[config.mk]
export PLATFORM = asap7
export DESIGN_NAME = serial_frame_tx
export DESIGN_NICKNAME = d
export VERILOG_FILES = /design/src/rtl/serial_frame_tx.sv
export SDC_FILE = /design/constraint.sdc
export NUM_CORES = 1
export LEC_CHECK = 0
export ABC_AREA = 1
export BUFFER_PORTS_ARGS = -buffer_cell BUFx2_ASAP7_75t_R
export CAP_MARGIN = 20
export CORE_MARGIN = 1.5
export CORE_UTILIZATION = 52
export CORNER = WC
export CTS_CLUSTER_SIZE = 14
export DETAILED_ROUTE_END_ITERATION = 6
export PLACE_DENSITY = 0.76
export SETUP_SLACK_MARGIN = 2.0
export SYNTH_ARGS = -nofsm -noshare
export SYNTH_HDL_FRONTEND = slang
export SYNTH_SLANG_ARGS = --single-unit
[constraint.sdc]
# times in ps, capacitances in fF
create_clock -name clk -period 391 [get_ports clk]
set_clock_uncertainty 10 [all_clocks]
set_input_delay 19.55 -clock clk [delete_from_list [all_inputs] [get_ports clk]]
set_output_delay 19.55 -clock clk [all_outputs]
set_load 1 [all_outputs]
[src/rtl/serial_frame_tx.sv]
`default_nettype none
// ============================================================================
// Module   : serial_frame_tx
// Brief    : Parallel-to-serial frame transmitter. Accepts a DATA_W-bit word
//            over valid/ready and sends start bit, data LSB-first, optional
//            even parity and stop bit on a registered line. Each bit is held
//            for CLKS_PER_BIT cycles.
// Revision : 1.0 - initial release
// ============================================================================
module serial_frame_tx #(
    parameter int DATA_W       = 8,
    parameter int CLKS_PER_BIT = 4,
    parameter int PARITY_EN    = 1
) (
    input  logic              clk,
    input  logic              rst,
    input  logic [DATA_W-1:0] data_in,
    input  logic              valid_in,
    output logic              ready_out,
    output logic              tx,
    output logic              busy,
    output logic              done
);

    localparam int CNT_W = (CLKS_PER_BIT > 1) ? $clog2(CLKS_PER_BIT) : 1;
    localparam int IDX_W = (DATA_W > 1) ? $clog2(DATA_W) : 1;

    localparam logic [CNT_W-1:0] c_LAST_CNT = CNT_W'(CLKS_PER_BIT - 1);
    localparam logic [IDX_W-1:0] c_LAST_IDX = IDX_W'(DATA_W - 1);

    localparam logic [2:0] c_ST_IDLE   = 3'd0;
    localparam logic [2:0] c_ST_START  = 3'd1;
    localparam logic [2:0] c_ST_DATA   = 3'd2;
    localparam logic [2:0] c_ST_PARITY = 3'd3;
    localparam logic [2:0] c_ST_STOP   = 3'd4;

    logic [2:0]        r_state;
    logic [CNT_W-1:0]  r_cnt;
    logic [IDX_W-1:0]  r_idx;
    logic [DATA_W-1:0] r_shreg;
    logic              r_par;
    logic              r_tx;
    logic              r_busy;
    logic              r_done;

    logic [DATA_W-1:0] w_shifted;
    logic              w_bit_end;

    // Next shift-register contents and end-of-bit-period strobe
    always_comb begin
        w_shifted = r_shreg >> 1;
        w_bit_end = (r_cnt == c_LAST_CNT);
    end

    // Frame sequencer; tx is registered alongside the state so the line value
    // changes on the same edge as the state it belongs to.
    always_ff @(posedge clk) begin
        if (rst) begin
            r_state <= c_ST_IDLE;
            r_cnt   <= '0;
            r_idx   <= '0;
            r_shreg <= '0;
            r_par   <= 1'b0;
            r_tx    <= 1'b1;
            r_busy  <= 1'b0;
            r_done  <= 1'b0;
        end else begin
            r_done <= 1'b0;
            case (r_state)
                c_ST_IDLE: begin
                    if (valid_in) begin
                        r_shreg <= data_in;
                        r_par   <= ^data_in;
                        r_cnt   <= '0;
                        r_idx   <= '0;
                        r_state <= c_ST_START;
                        r_tx    <= 1'b0;
                        r_busy  <= 1'b1;
                    end
                end
                c_ST_START: begin
                    if (w_bit_end) begin
                        r_cnt   <= '0;
                        r_state <= c_ST_DATA;
                        r_tx    <= r_shreg[0];
                    end else begin
                        r_cnt <= r_cnt + CNT_W'(1);
                    end
                end
                c_ST_DATA: begin
                    if (w_bit_end) begin
                        r_cnt <= '0;
                        if (r_idx == c_LAST_IDX) begin
                            if (PARITY_EN != 0) begin
                                r_state <= c_ST_PARITY;
                                r_tx    <= r_par;
                            end else begin
                                r_state <= c_ST_STOP;
                                r_tx    <= 1'b1;
                            end
                        end else begin
                            r_idx   <= r_idx + IDX_W'(1);
                            r_shreg <= w_shifted;
                            r_tx    <= w_shifted[0];
                        end
                    end else begin
                        r_cnt <= r_cnt + CNT_W'(1);
                    end
                end
                c_ST_PARITY: begin
                    if (w_bit_end) begin
                        r_cnt   <= '0;
                        r_state <= c_ST_STOP;
                        r_tx    <= 1'b1;
                    end else begin
                        r_cnt <= r_cnt + CNT_W'(1);
                    end
                end
                c_ST_STOP: begin
                    if (w_bit_end) begin
                        r_cnt   <= '0;
                        r_state <= c_ST_IDLE;
                        r_tx    <= 1'b1;
                        r_busy  <= 1'b0;
                        r_done  <= 1'b1;
                    end else begin
                        r_cnt <= r_cnt + CNT_W'(1);
                    end
                end
                default: begin
                    r_state <= c_ST_IDLE;
                    r_tx    <= 1'b1;
                    r_busy  <= 1'b0;
                end
            endcase
        end
    end

    assign ready_out = (r_state == c_ST_IDLE);
    assign tx        = r_tx;
    assign busy      = r_busy;
    assign done      = r_done;

endmodule
`default_nettype wire

==> results of run 1 <==
## flip-flops by register name (all words and copies together), names as in the netlist
register	flops
r_idx	3
r_shreg	8
r_state	3
busy	1
r_par	1
done	1
r_cnt	2
tx	1
## synthesized netlist by cell type
cell	count	area share (%)
NAND3x1	1	0.86
AND3x1	2	0.94
NOR2x2	3	2.3
OA21x2	2	1.1
NOR3x1	3	2.6
OAI21x1	7	4.4
BUFx2	5	2.0
AND4x1	1	0.55
NAND2x2	1	0.78
AOI21x1	16	10
NAND2x1	18	8.5
INVx3	1	0.39
DFFHQNx1	20	31
AND2x2	9	4.2
AO21x1	20	9.4
BUFx6f	3	2.3
XNOR2x2	2	1.7
OA211x2	1	0.63
NOR2x1	13	6.1
INVx2	2	0.63
INVx1	12	2.8
XOR2x2	6	5.2
OR3x1	1	0.47
OAI22x1	1	0.78
## repair_timing
item	CTS	global route
endpoints found under the setup margin	0	12
hold buffers	6	0
gates resized for setup	0	3
setup buffers	0	0
hold endpoints to repair	11	0
## report_power, final
group / internal, mW / total (mW) / switching, mW / leakage (nW)
Clock: 0.00623 / 0.0199 / 0.0137 / 2.83
Sequential: 0.0764 / 0.0875 / 0.0110 / 54.4
Combinational: 0.0561 / 0.139 / 0.0827 / 179
Total: 0.139 / 0.246 / 0.107 / 237
## cell type report
class	count	area, um2
Fill cell	181	12.1
Multi-Input combinational cell	108	11.5
Sequential cell	20	5.83
Timing Repair Buffer	28	2.11
Tap cell	42	1.22
Inverter	15	0.729
Clock buffer	3	0.219
## path summary, 6_finish.rpt
path	cells past startpoint	slack, ps	to
worst max-delay path	6	13	r_shreg[5]
worst min register to register	2	88	r_cnt[1]
worst min-delay path	4	0.3	r_shreg[1]
worst max register to register	6	13	r_shreg[5]
## layer usage
metal	up-vias	part of all wire, %	GRT usage [%]
M1	534	-	-
M2	650	40	10.4
M3	41	51	10.4
M4	10	5.7	1.61
M5	0	3.3	1.89
M6	0	0	0
M7	-	0	0
## tightest hold or removal path: stages
cell and delay, ps:
BUFx2 25, AO21x1 31, NAND2x1 16, AOI21x1 14
## metrics by stage
step	util [%]	cell area, um2	setup slack [ps]	power [mW]	cells
finish	64.1	21.6	12.9	0.246	216
global route	64.1	21.6	-1.45	0.257	216
CTS	63.5	21.4	8.12	0.243	215
detailed placement	61.5	20.7	11.8	0.224	206
global placement	61.5	20.7	15.8	0.222	206
floorplan	-	18.6	9.85	0.210	150
## cells by family after synthesis
group / Yosys count / synth area share [%]
xor+xnor: 8 / 6.89
compound gates: 47 / 26.3
flops: 20 / 31.3
buf+inv: 23 / 8.14
simple gates: 52 / 27.3
## cells in the final DEF, fill, tap and decap left out
cell type,netlist,final
DFFHQNx1,20,20
NAND2x1,18,17
AND3x1,2,2
AND4x1,1,1
AND2x2,9,9
OR3x1,1,1
AO21x1,20,20
NOR2x2,3,4
INVx3,1,1
OAI22x1,1,1
OAI21x1,7,7
INVx2,2,3
NAND2x2,1,2
NOR2x1,13,13
XNOR2x2,2,2
BUFx2,5,30
AOI21x1,16,16
OA21x2,2,2
NAND3x1,1,1
BUFx6f,3,1
XOR2x2,6,6
NOR3x1,3,3
OA211x2,1,1
INVx1,12,11
==> flow_metrics.tcl, run 1 <==
set metrics [dict create \
    status "finished, final reports clean" \
    slew_viol_final 0 \
    die_area_um2 80.7 \
    diodes 0 \
    max_stage_delay_ps 113 \
    wl_m4_um 17 \
    num_rows 21 \
    synth.distinct_cells 24 \
    grt_pass1_wl_um 522 \
    path_buf_inv 2 \
    pin_count 15 \
    port-buffer-count 14 \
    syn_area_um2 18.6 \
    vias 1235 \
    routed_wl_um 300 \
    startpoint "r_state[1]" \
    max_slew.worst_pin.slew_ps 138 \
    ir_drop_mv 3.57 \
    slowest_stage "DFFHQNx1" \
    finalCritPeriodShare_pct 96.7 \
    die_w_um 8.98 \
    end_kind "flip-flop" \
    cp-start-kind "flip-flop" \
    via_per_inst 5.72 \
    synthCells 150 \
    setup_tns_ps 0 \
    overflow 0 \
    grt_max_degree 15 \
    start_util_pct 55.3 \
    crit_chain "INVx2 -> NOR3x1 -> NOR2x2 -> BUFx2 -> AO21x1 -> AOI21x1" \
    ys_seq_area_share_pct 31.3 \
    cap_violations 0 \
    leakagePower_nw 237 \
    drc 0 \
    first_pass_iters 2 \
    ys.warnings.count 1 \
    grt.total_usage_pct 5.01 \
    min-delay-start "data_in[1]" \
    area_growth_pct 16.0 \
    setup_violations 0 \
    worst_hold_slack_ps 0.337 \
    path_delay_family "flip-flops" \
    crit_path_max_fanout 11 \
    nets 187 \
    clkTransAtPathRegs_ps 52 \
    ys_ff_latch 20 \
    cts_made_buffers 3 \
    reg2reg_from "r_state[1]" \
    m3_length_um 152 \
    slew_headroom_pct 56.8 \
    hpwl_um 231 \
    drt_iter0_drc 4 \
    cts_buffer_depth 2 \
    wl_per_cell_um 1.39 \
    cts-root-buf "BUFx2" \
    p_per_area_nw_per_um2 11400 \
    drive_above_1_share_pct 35.1 \
    rsz0062_at_grt "true" \
    avgSynthCellArea_um2 0.124 \
    clock_sinks 20 \
    die_h_um 8.98 \
    cp.required_ps 425 \
    hold_path.class "in -> reg" \
    clock_latency_ps 67 \
    post-route-min-period_ps 378 \
    ant_nets 0 \
    arrival_ps 413 \
    synthesis.nets 161 \
    core-area_um2 33.7 \
    gp_congestion 0.461 \
    timing_worst_setup_path_type "reg -> reg" \
    finalHoldViolCount 0 \
    htree_levels 1 \
    m2_length_um 119 \
    cts_tree "done" \
    grt_pass1_vias 1247 \
    max_freq_mhz 2640 \
]
No activity file was read; power rests on OpenSTA's default activity.
==> run 2: changes to the inputs <==
CELL_PAD_IN_SITES_DETAIL_PLACEMENT = 1   (was unset)
CELL_PAD_IN_SITES_GLOBAL_PLACEMENT = 1   (was unset)
CORE_UTILIZATION = 41   (was 52)
GPL_ROUTABILITY_DRIVEN = 0   (was unset)
PLACE_DENSITY = unset   (was 0.76)
PLACE_DENSITY_LB_ADDON = 0.1   (was unset)
==> run 2 against run 1 <==
Maximum frequency up 0.39%. Total power up 5.4%. First-iteration DRC count rose to 4.0 times the previous value. Die area up 18%. Via count up 5.7%. Register-to-register slack about the same. Sequential share of layout area down 1.2 points. Global-route usage down 0.14 points. Cell area up 4.8%. Critical endpoint is now r_state[2].
==> flow_metrics.tcl, run 2 (synthesized netlist as in run 1, its figures left out) <==
set metrics [dict create \
    vias 1305 \
    leakagePower_nw 250 \
    final_common_cell "BUFx2" \
    wl_m4_um 20 \
    max_freq_mhz 2650 \
    nets 196 \
    cts_tree "done" \
    cts_buffer_depth 2 \
    swShare_pct 43.5 \
    p_int_mw 0.147 \
    slew_headroom_pct 57.3 \
    cap_violations 0 \
    die_area_um2 94.8 \
    slowest_stage "DFFHQNx1" \
    finalCritPeriodShare_pct 96.3 \
    final_cell_mix "BUFx2 (34), AO21x1 (20), DFFHQNx1 (20)" \
    grt.total_usage_pct 4.87 \
    finalHoldViolCount 0 \
    ir_drop_mv 2.23 \
    m3_length_um 201 \
    cts_made_buffers 3 \
    clock_latency_ps 69 \
    reg2reg_to "r_state[2]" \
    wl_per_cell_um 1.58 \
    clkTransAtPathRegs_ps 53 \
    slew_viol_final 0 \
    setup_tns_ps 0 \
    top_register "r_shreg" \
    p_clk_share_pct 7.9 \
    path_delay_family "simple AND/OR/NAND/NOR gates" \
    seqPwrFrac_pct 33.8 \
    setup_violations 0 \
    path_buf_inv 2 \
    drt_iter0_drc 16 \
    drc 0 \
    p_per_area_nw_per_um2 11500 \
    reg2reg_from "r_state[0]" \
    arrival_ps 420 \
    end_kind "flip-flop" \
    overflow 0 \
    diodes 0 \
    m2_length_um 131 \
    min-delay-start "data_in[7]" \
    grt_pass1_wl_um 607 \
    cts-root-buf "BUFx2" \
    via_per_inst 5.65 \
    start_util_pct 42.9 \
    first_pass_iters 2 \
    area_growth_pct 21.5 \
    core-area_um2 43.4 \
    die_w_um 9.74 \
    ant_nets 0 \
    timing_worst_setup_path_type "reg -> reg" \
    rsz0062_at_grt "false" \
    p_sw_mw 0.113 \
    hpwl_um 279 \
    cp-start-kind "flip-flop" \
    die_h_um 9.74 \
    clock_sinks 20 \
    hold_path.class "in -> reg" \
    whs_path_depth 4 \
    max_slew.worst_pin.slew_ps 137 \
    grt_pass1_vias 1360 \
    fin_util_pct 52.2 \
    reg2reg_slack_ps 14 \
    port-buffer-count 14 \
    worstHoldEndpoint "r_shreg[7]" \
    max_stage_delay_ps 105 \
    num_rows 24 \
    crit_path_max_fanout 4 \
    drive_above_1_share_pct 38.8 \
    crit_chain "BUFx3 -> NAND2x1 -> AND2x2 -> INVx1 -> NAND2x1 -> NAND3x1 -> AND2x2 -> NOR2x1" \
    cp.required_ps 434 \
    post-route-min-period_ps 377 \
    grt_max_degree 15 \
    status "finished, final reports clean" \
    htree_levels 1 \
    r2r_cells 8 \
    top_regs "r_shreg x8, r_idx x3, r_state x3" \
    combPwrFrac_pct 58.3 \
    worst_hold_slack_ps 3.99 \
    routed_wl_um 365 \
    largest_register_ffs 8 \
    pin_count 15 \
]
run 2: changes by cell type in the layout (fill, tap and decap cells not counted):
cell,change
BUFx3,+5
NOR3x1,-1
NOR3x2,+1
BUFx2,+4
run 2: worst max-delay path by stage:
stage,start,to,cells after the start
after floorplan,r_state[0],r_shreg[1],8
after global placement,r_state[0],tx,9
after detailed placement,r_state[0],tx,9
after CTS,r_state[1],r_state[2],6
after global routing,r_state[0],r_state[2],8
final,r_state[0],r_state[2],8
run 2: worst reg2reg max path, delay by kind of cell, from the launching register on:
kind / cells / stage delay, ps
buffers and inverters: 2 / 61
flip-flops: 1 / 105
AND/OR/NAND/NOR: 6 / 186
run 2: stage by stage:
| step | instances | instance area (um2) | total power, mW | setup WS (ps) |
|---|---|---|---|---|
| floorplan | 150 | 18.6 | 0.210 | 9.85 |
| global placement | 213 | 20.9 | 0.223 | 9.06 |
| detailed placement | 213 | 20.9 | 0.226 | 1.64 |
| CTS | 224 | 21.7 | 0.247 | 2.08 |
| global route | 231 | 22.6 | 0.271 | 1.70 |
| finish | 231 | 22.6 | 0.260 | 14.3 |
run 2: repair_timing:
item | CTS | global route
resized for setup | 1 | 5
setup buffers | 1 | 4
pin swaps | 0 | 4
endpoints found under the setup margin | 10 | 15
endpoints found under the hold margin | 12 | 2
cloned | 0 | 1
hold buffers | 7 | 2
run 2: layer usage:
metal  vias to the layer above  share of wire [%]  track usage [%]
M7                           -                  0                0
M6                           0                  0                0
M5                           0                3.6             1.95
M4                          14                5.5             1.72
M3                          37                 55             11.0
M2                         703                 36             8.73
M1                         551                  -                -
run 2: final cells by class:
class / count / area [um2]
clock buffer: 3 / 0.219
fill: 318 / 20.8
inverter: 15 / 0.729
multi-input combinational: 108 / 11.6
sequential: 20 / 5.83
tap: 48 / 1.40
timing repair buffer: 37 / 2.84
run 2: power by group through the flow:
stage               Sequential (mW)  Clock [mW]  Combinational (mW)
finish                       0.0877      0.0206               0.151
global route                 0.0890      0.0231               0.159
CTS                          0.0882      0.0214               0.138
detailed placement           0.0908           0               0.135
global placement             0.0903           0               0.133
floorplan                    0.0903           0               0.120
==> run 3: changes to the inputs <==
REMOVE_ABC_BUFFERS = 1   (was unset)
==> run 3 against run 2 <==
Flip-flop and latch count is the same. Non-clock buffer count unchanged. Die area stayed put.
==> flow_metrics.tcl, run 3 (synthesized netlist as in run 1, its figures left out) <==
set metrics [dict create \
    slew_viol_final 0 \
    ant_nets 0 \
    leakagePower_nw 246 \
    die_area_um2 94.8 \
    reg2reg_from "r_state[0]" \
    p_int_mw 0.144 \
    routed_wl_um 346 \
    drive_above_1_share_pct 38.0 \
    p_sw_mw 0.111 \
    top_regs "r_shreg x8, r_idx x3, r_state x3" \
    crit_chain "BUFx2 -> NAND2x1 -> AND2x2 -> INVx1 -> NAND2x1 -> NAND2x1 -> INVx1 -> AOI21x1 -> NAND2x1" \
    slowest_stage "DFFHQNx1" \
    reg2reg_to "tx" \
    pre_cts_ws_ps 14.3 \
    min-delay-start "data_in[0]" \
    whs_path_depth 4 \
    vias 1289 \
    core-area_um2 43.4 \
    clkTransAtPathRegs_ps 58 \
    reg2reg_slack_ps 14 \
    r2r_cells 9 \
    cap_violations 0 \
    path_delay_family "simple AND/OR/NAND/NOR gates" \
    placed_cells 213 \
    grt_pass1_wl_um 577 \
    via_per_inst 5.56 \
    cp_common_cell "NAND2x1" \
    n_fill_cell 320 \
    area_growth_pct 20.5 \
    grt.total_usage_pct 4.54 \
    postPlaceCellArea_um2 20.9 \
    diodes 0 \
    seqPwrFrac_pct 34.0 \
    fin_util_pct 51.7 \
    drc 0 \
    crit_path_max_fanout 4 \
    nets 196 \
    end_kind "flip-flop" \
    finalHoldViolCount 0 \
    setup_violations 0 \
    cts_buffer_depth 2 \
    cp-start-kind "flip-flop" \
    die_h_um 9.74 \
    final_cell_mix "BUFx2 (38), AO21x1 (20), DFFHQNx1 (20)" \
    hold_path.class "in -> reg" \
    max_slew.worst_pin.slew_ps 93.1 \
    top_register "r_shreg" \
    rsz0062_at_grt "true" \
    first_pass_iters 2 \
    num_rows 24 \
    setup_ws_ps 13.7 \
    grt_pass1_vias 1327 \
    final_common_cell "BUFx2" \
    cts-root-buf "BUFx2" \
    slew_headroom_pct 70.9 \
    post_layout_nonfiller_instances 232 \
    timing_worst_setup_path_type "reg -> reg" \
    grt_max_degree 15 \
    combPwrFrac_pct 55.9 \
    finalInstanceArea_um2 22.4 \
    arrival_ps 423 \
    path_buf_inv 3 \
    overflow 0 \
    p_clk_share_pct 10.1 \
    post-route-min-period_ps 377 \
    cts_made_buffers 3 \
    max_freq_mhz 2650 \
    die_w_um 9.74 \
    cts_tree "done" \
    swShare_pct 43.4 \
    hpwl_um 268 \
    max_stage_delay_ps 104 \
    cp.required_ps 437 \
    port-buffer-count 14 \
    largest_register_ffs 8 \
    finalCritPeriodShare_pct 96.5 \
    pin_count 15 \
    p_per_area_nw_per_um2 11400 \
    clock_sinks 20 \
    start_util_pct 42.9 \
    htree_levels 1 \
    clock_latency_ps 71 \
    worstHoldEndpoint "r_shreg[0]" \
    drt_iter0_drc 7 \
    worst_hold_slack_ps 3.07 \
    status "finished, final reports clean" \
    wl_per_cell_um 1.49 \
    ir_drop_mv 1.94 \
]
run 3: cell count changes in the layout (fill, tap and decap cells not counted), sizes merged:
cell	delta
BUF	+1
run 3: final cells by class:
class | count | area, um2 | share of cell area [%]
multi-input combinational | 108 | 11.4 | 50.9
sequential | 20 | 5.83 | 26.0
timing repair buffer | 37 | 2.73 | 12.2
tap | 48 | 1.40 | 6.24
inverter | 15 | 0.729 | 3.25
clock buffer | 4 | 0.335 | 1.49
run 3: metal layers:
metal	share of wire, %	GRT usage [%]	up-vias	routed length (um)
M1	-	-	553	-
M2	37	8.92	691	128
M3	53	9.74	35	185
M4	6.9	1.93	10	24
M5	2.0	1.21	0	7
M6	0	0	0	0
M7	0	0	-	0
run 3: through the flow:
step	total power, mW	setup TNS [ps]
final	0.255	0
after global routing	0.266	-0.495
after CTS	0.250	0
after detailed placement	0.225	0
after global placement	0.222	0
after floorplan	0.198	-182
run 3: power by group through the flow:
stage                     registers, mW  clock network (mW)  logic, mW
after CTS                        0.0877              0.0260      0.137
after global placement           0.0897                   0      0.133
after floorplan                  0.0921                   0      0.106
final                            0.0869              0.0257      0.143
after global routing             0.0880              0.0272      0.151
after detailed placement         0.0901                   0      0.135
run 3: worst max-delay path by stage:
stage          cells past startpoint        from    endpoint  slack [ps]
2_1_floorplan                      7  r_state[0]    r_idx[0]         -17
3_3_place_gp                       9  r_state[0]          tx          17
3_5_place_dp                       7  r_state[2]    r_idx[1]          14
4_1_cts                            7  r_state[2]  r_shreg[5]           7
5_1_grt                            9  r_state[0]          tx        -0.5
6_report                           9  r_state[0]          tx          14
run 3: timing repair:
action                     4_1_cts  5_1_grt
hold endpoints to repair        10        0
setup buffers                    0        3
resized for setup                0        2
hold buffers                    11        0
setup endpoints to repair        0       13
run 3: tightest hold or removal path, stage by stage:
cell and delay [ps]:
BUFx2 26, AO21x1 32, NAND2x1 20, AOI21x1 15
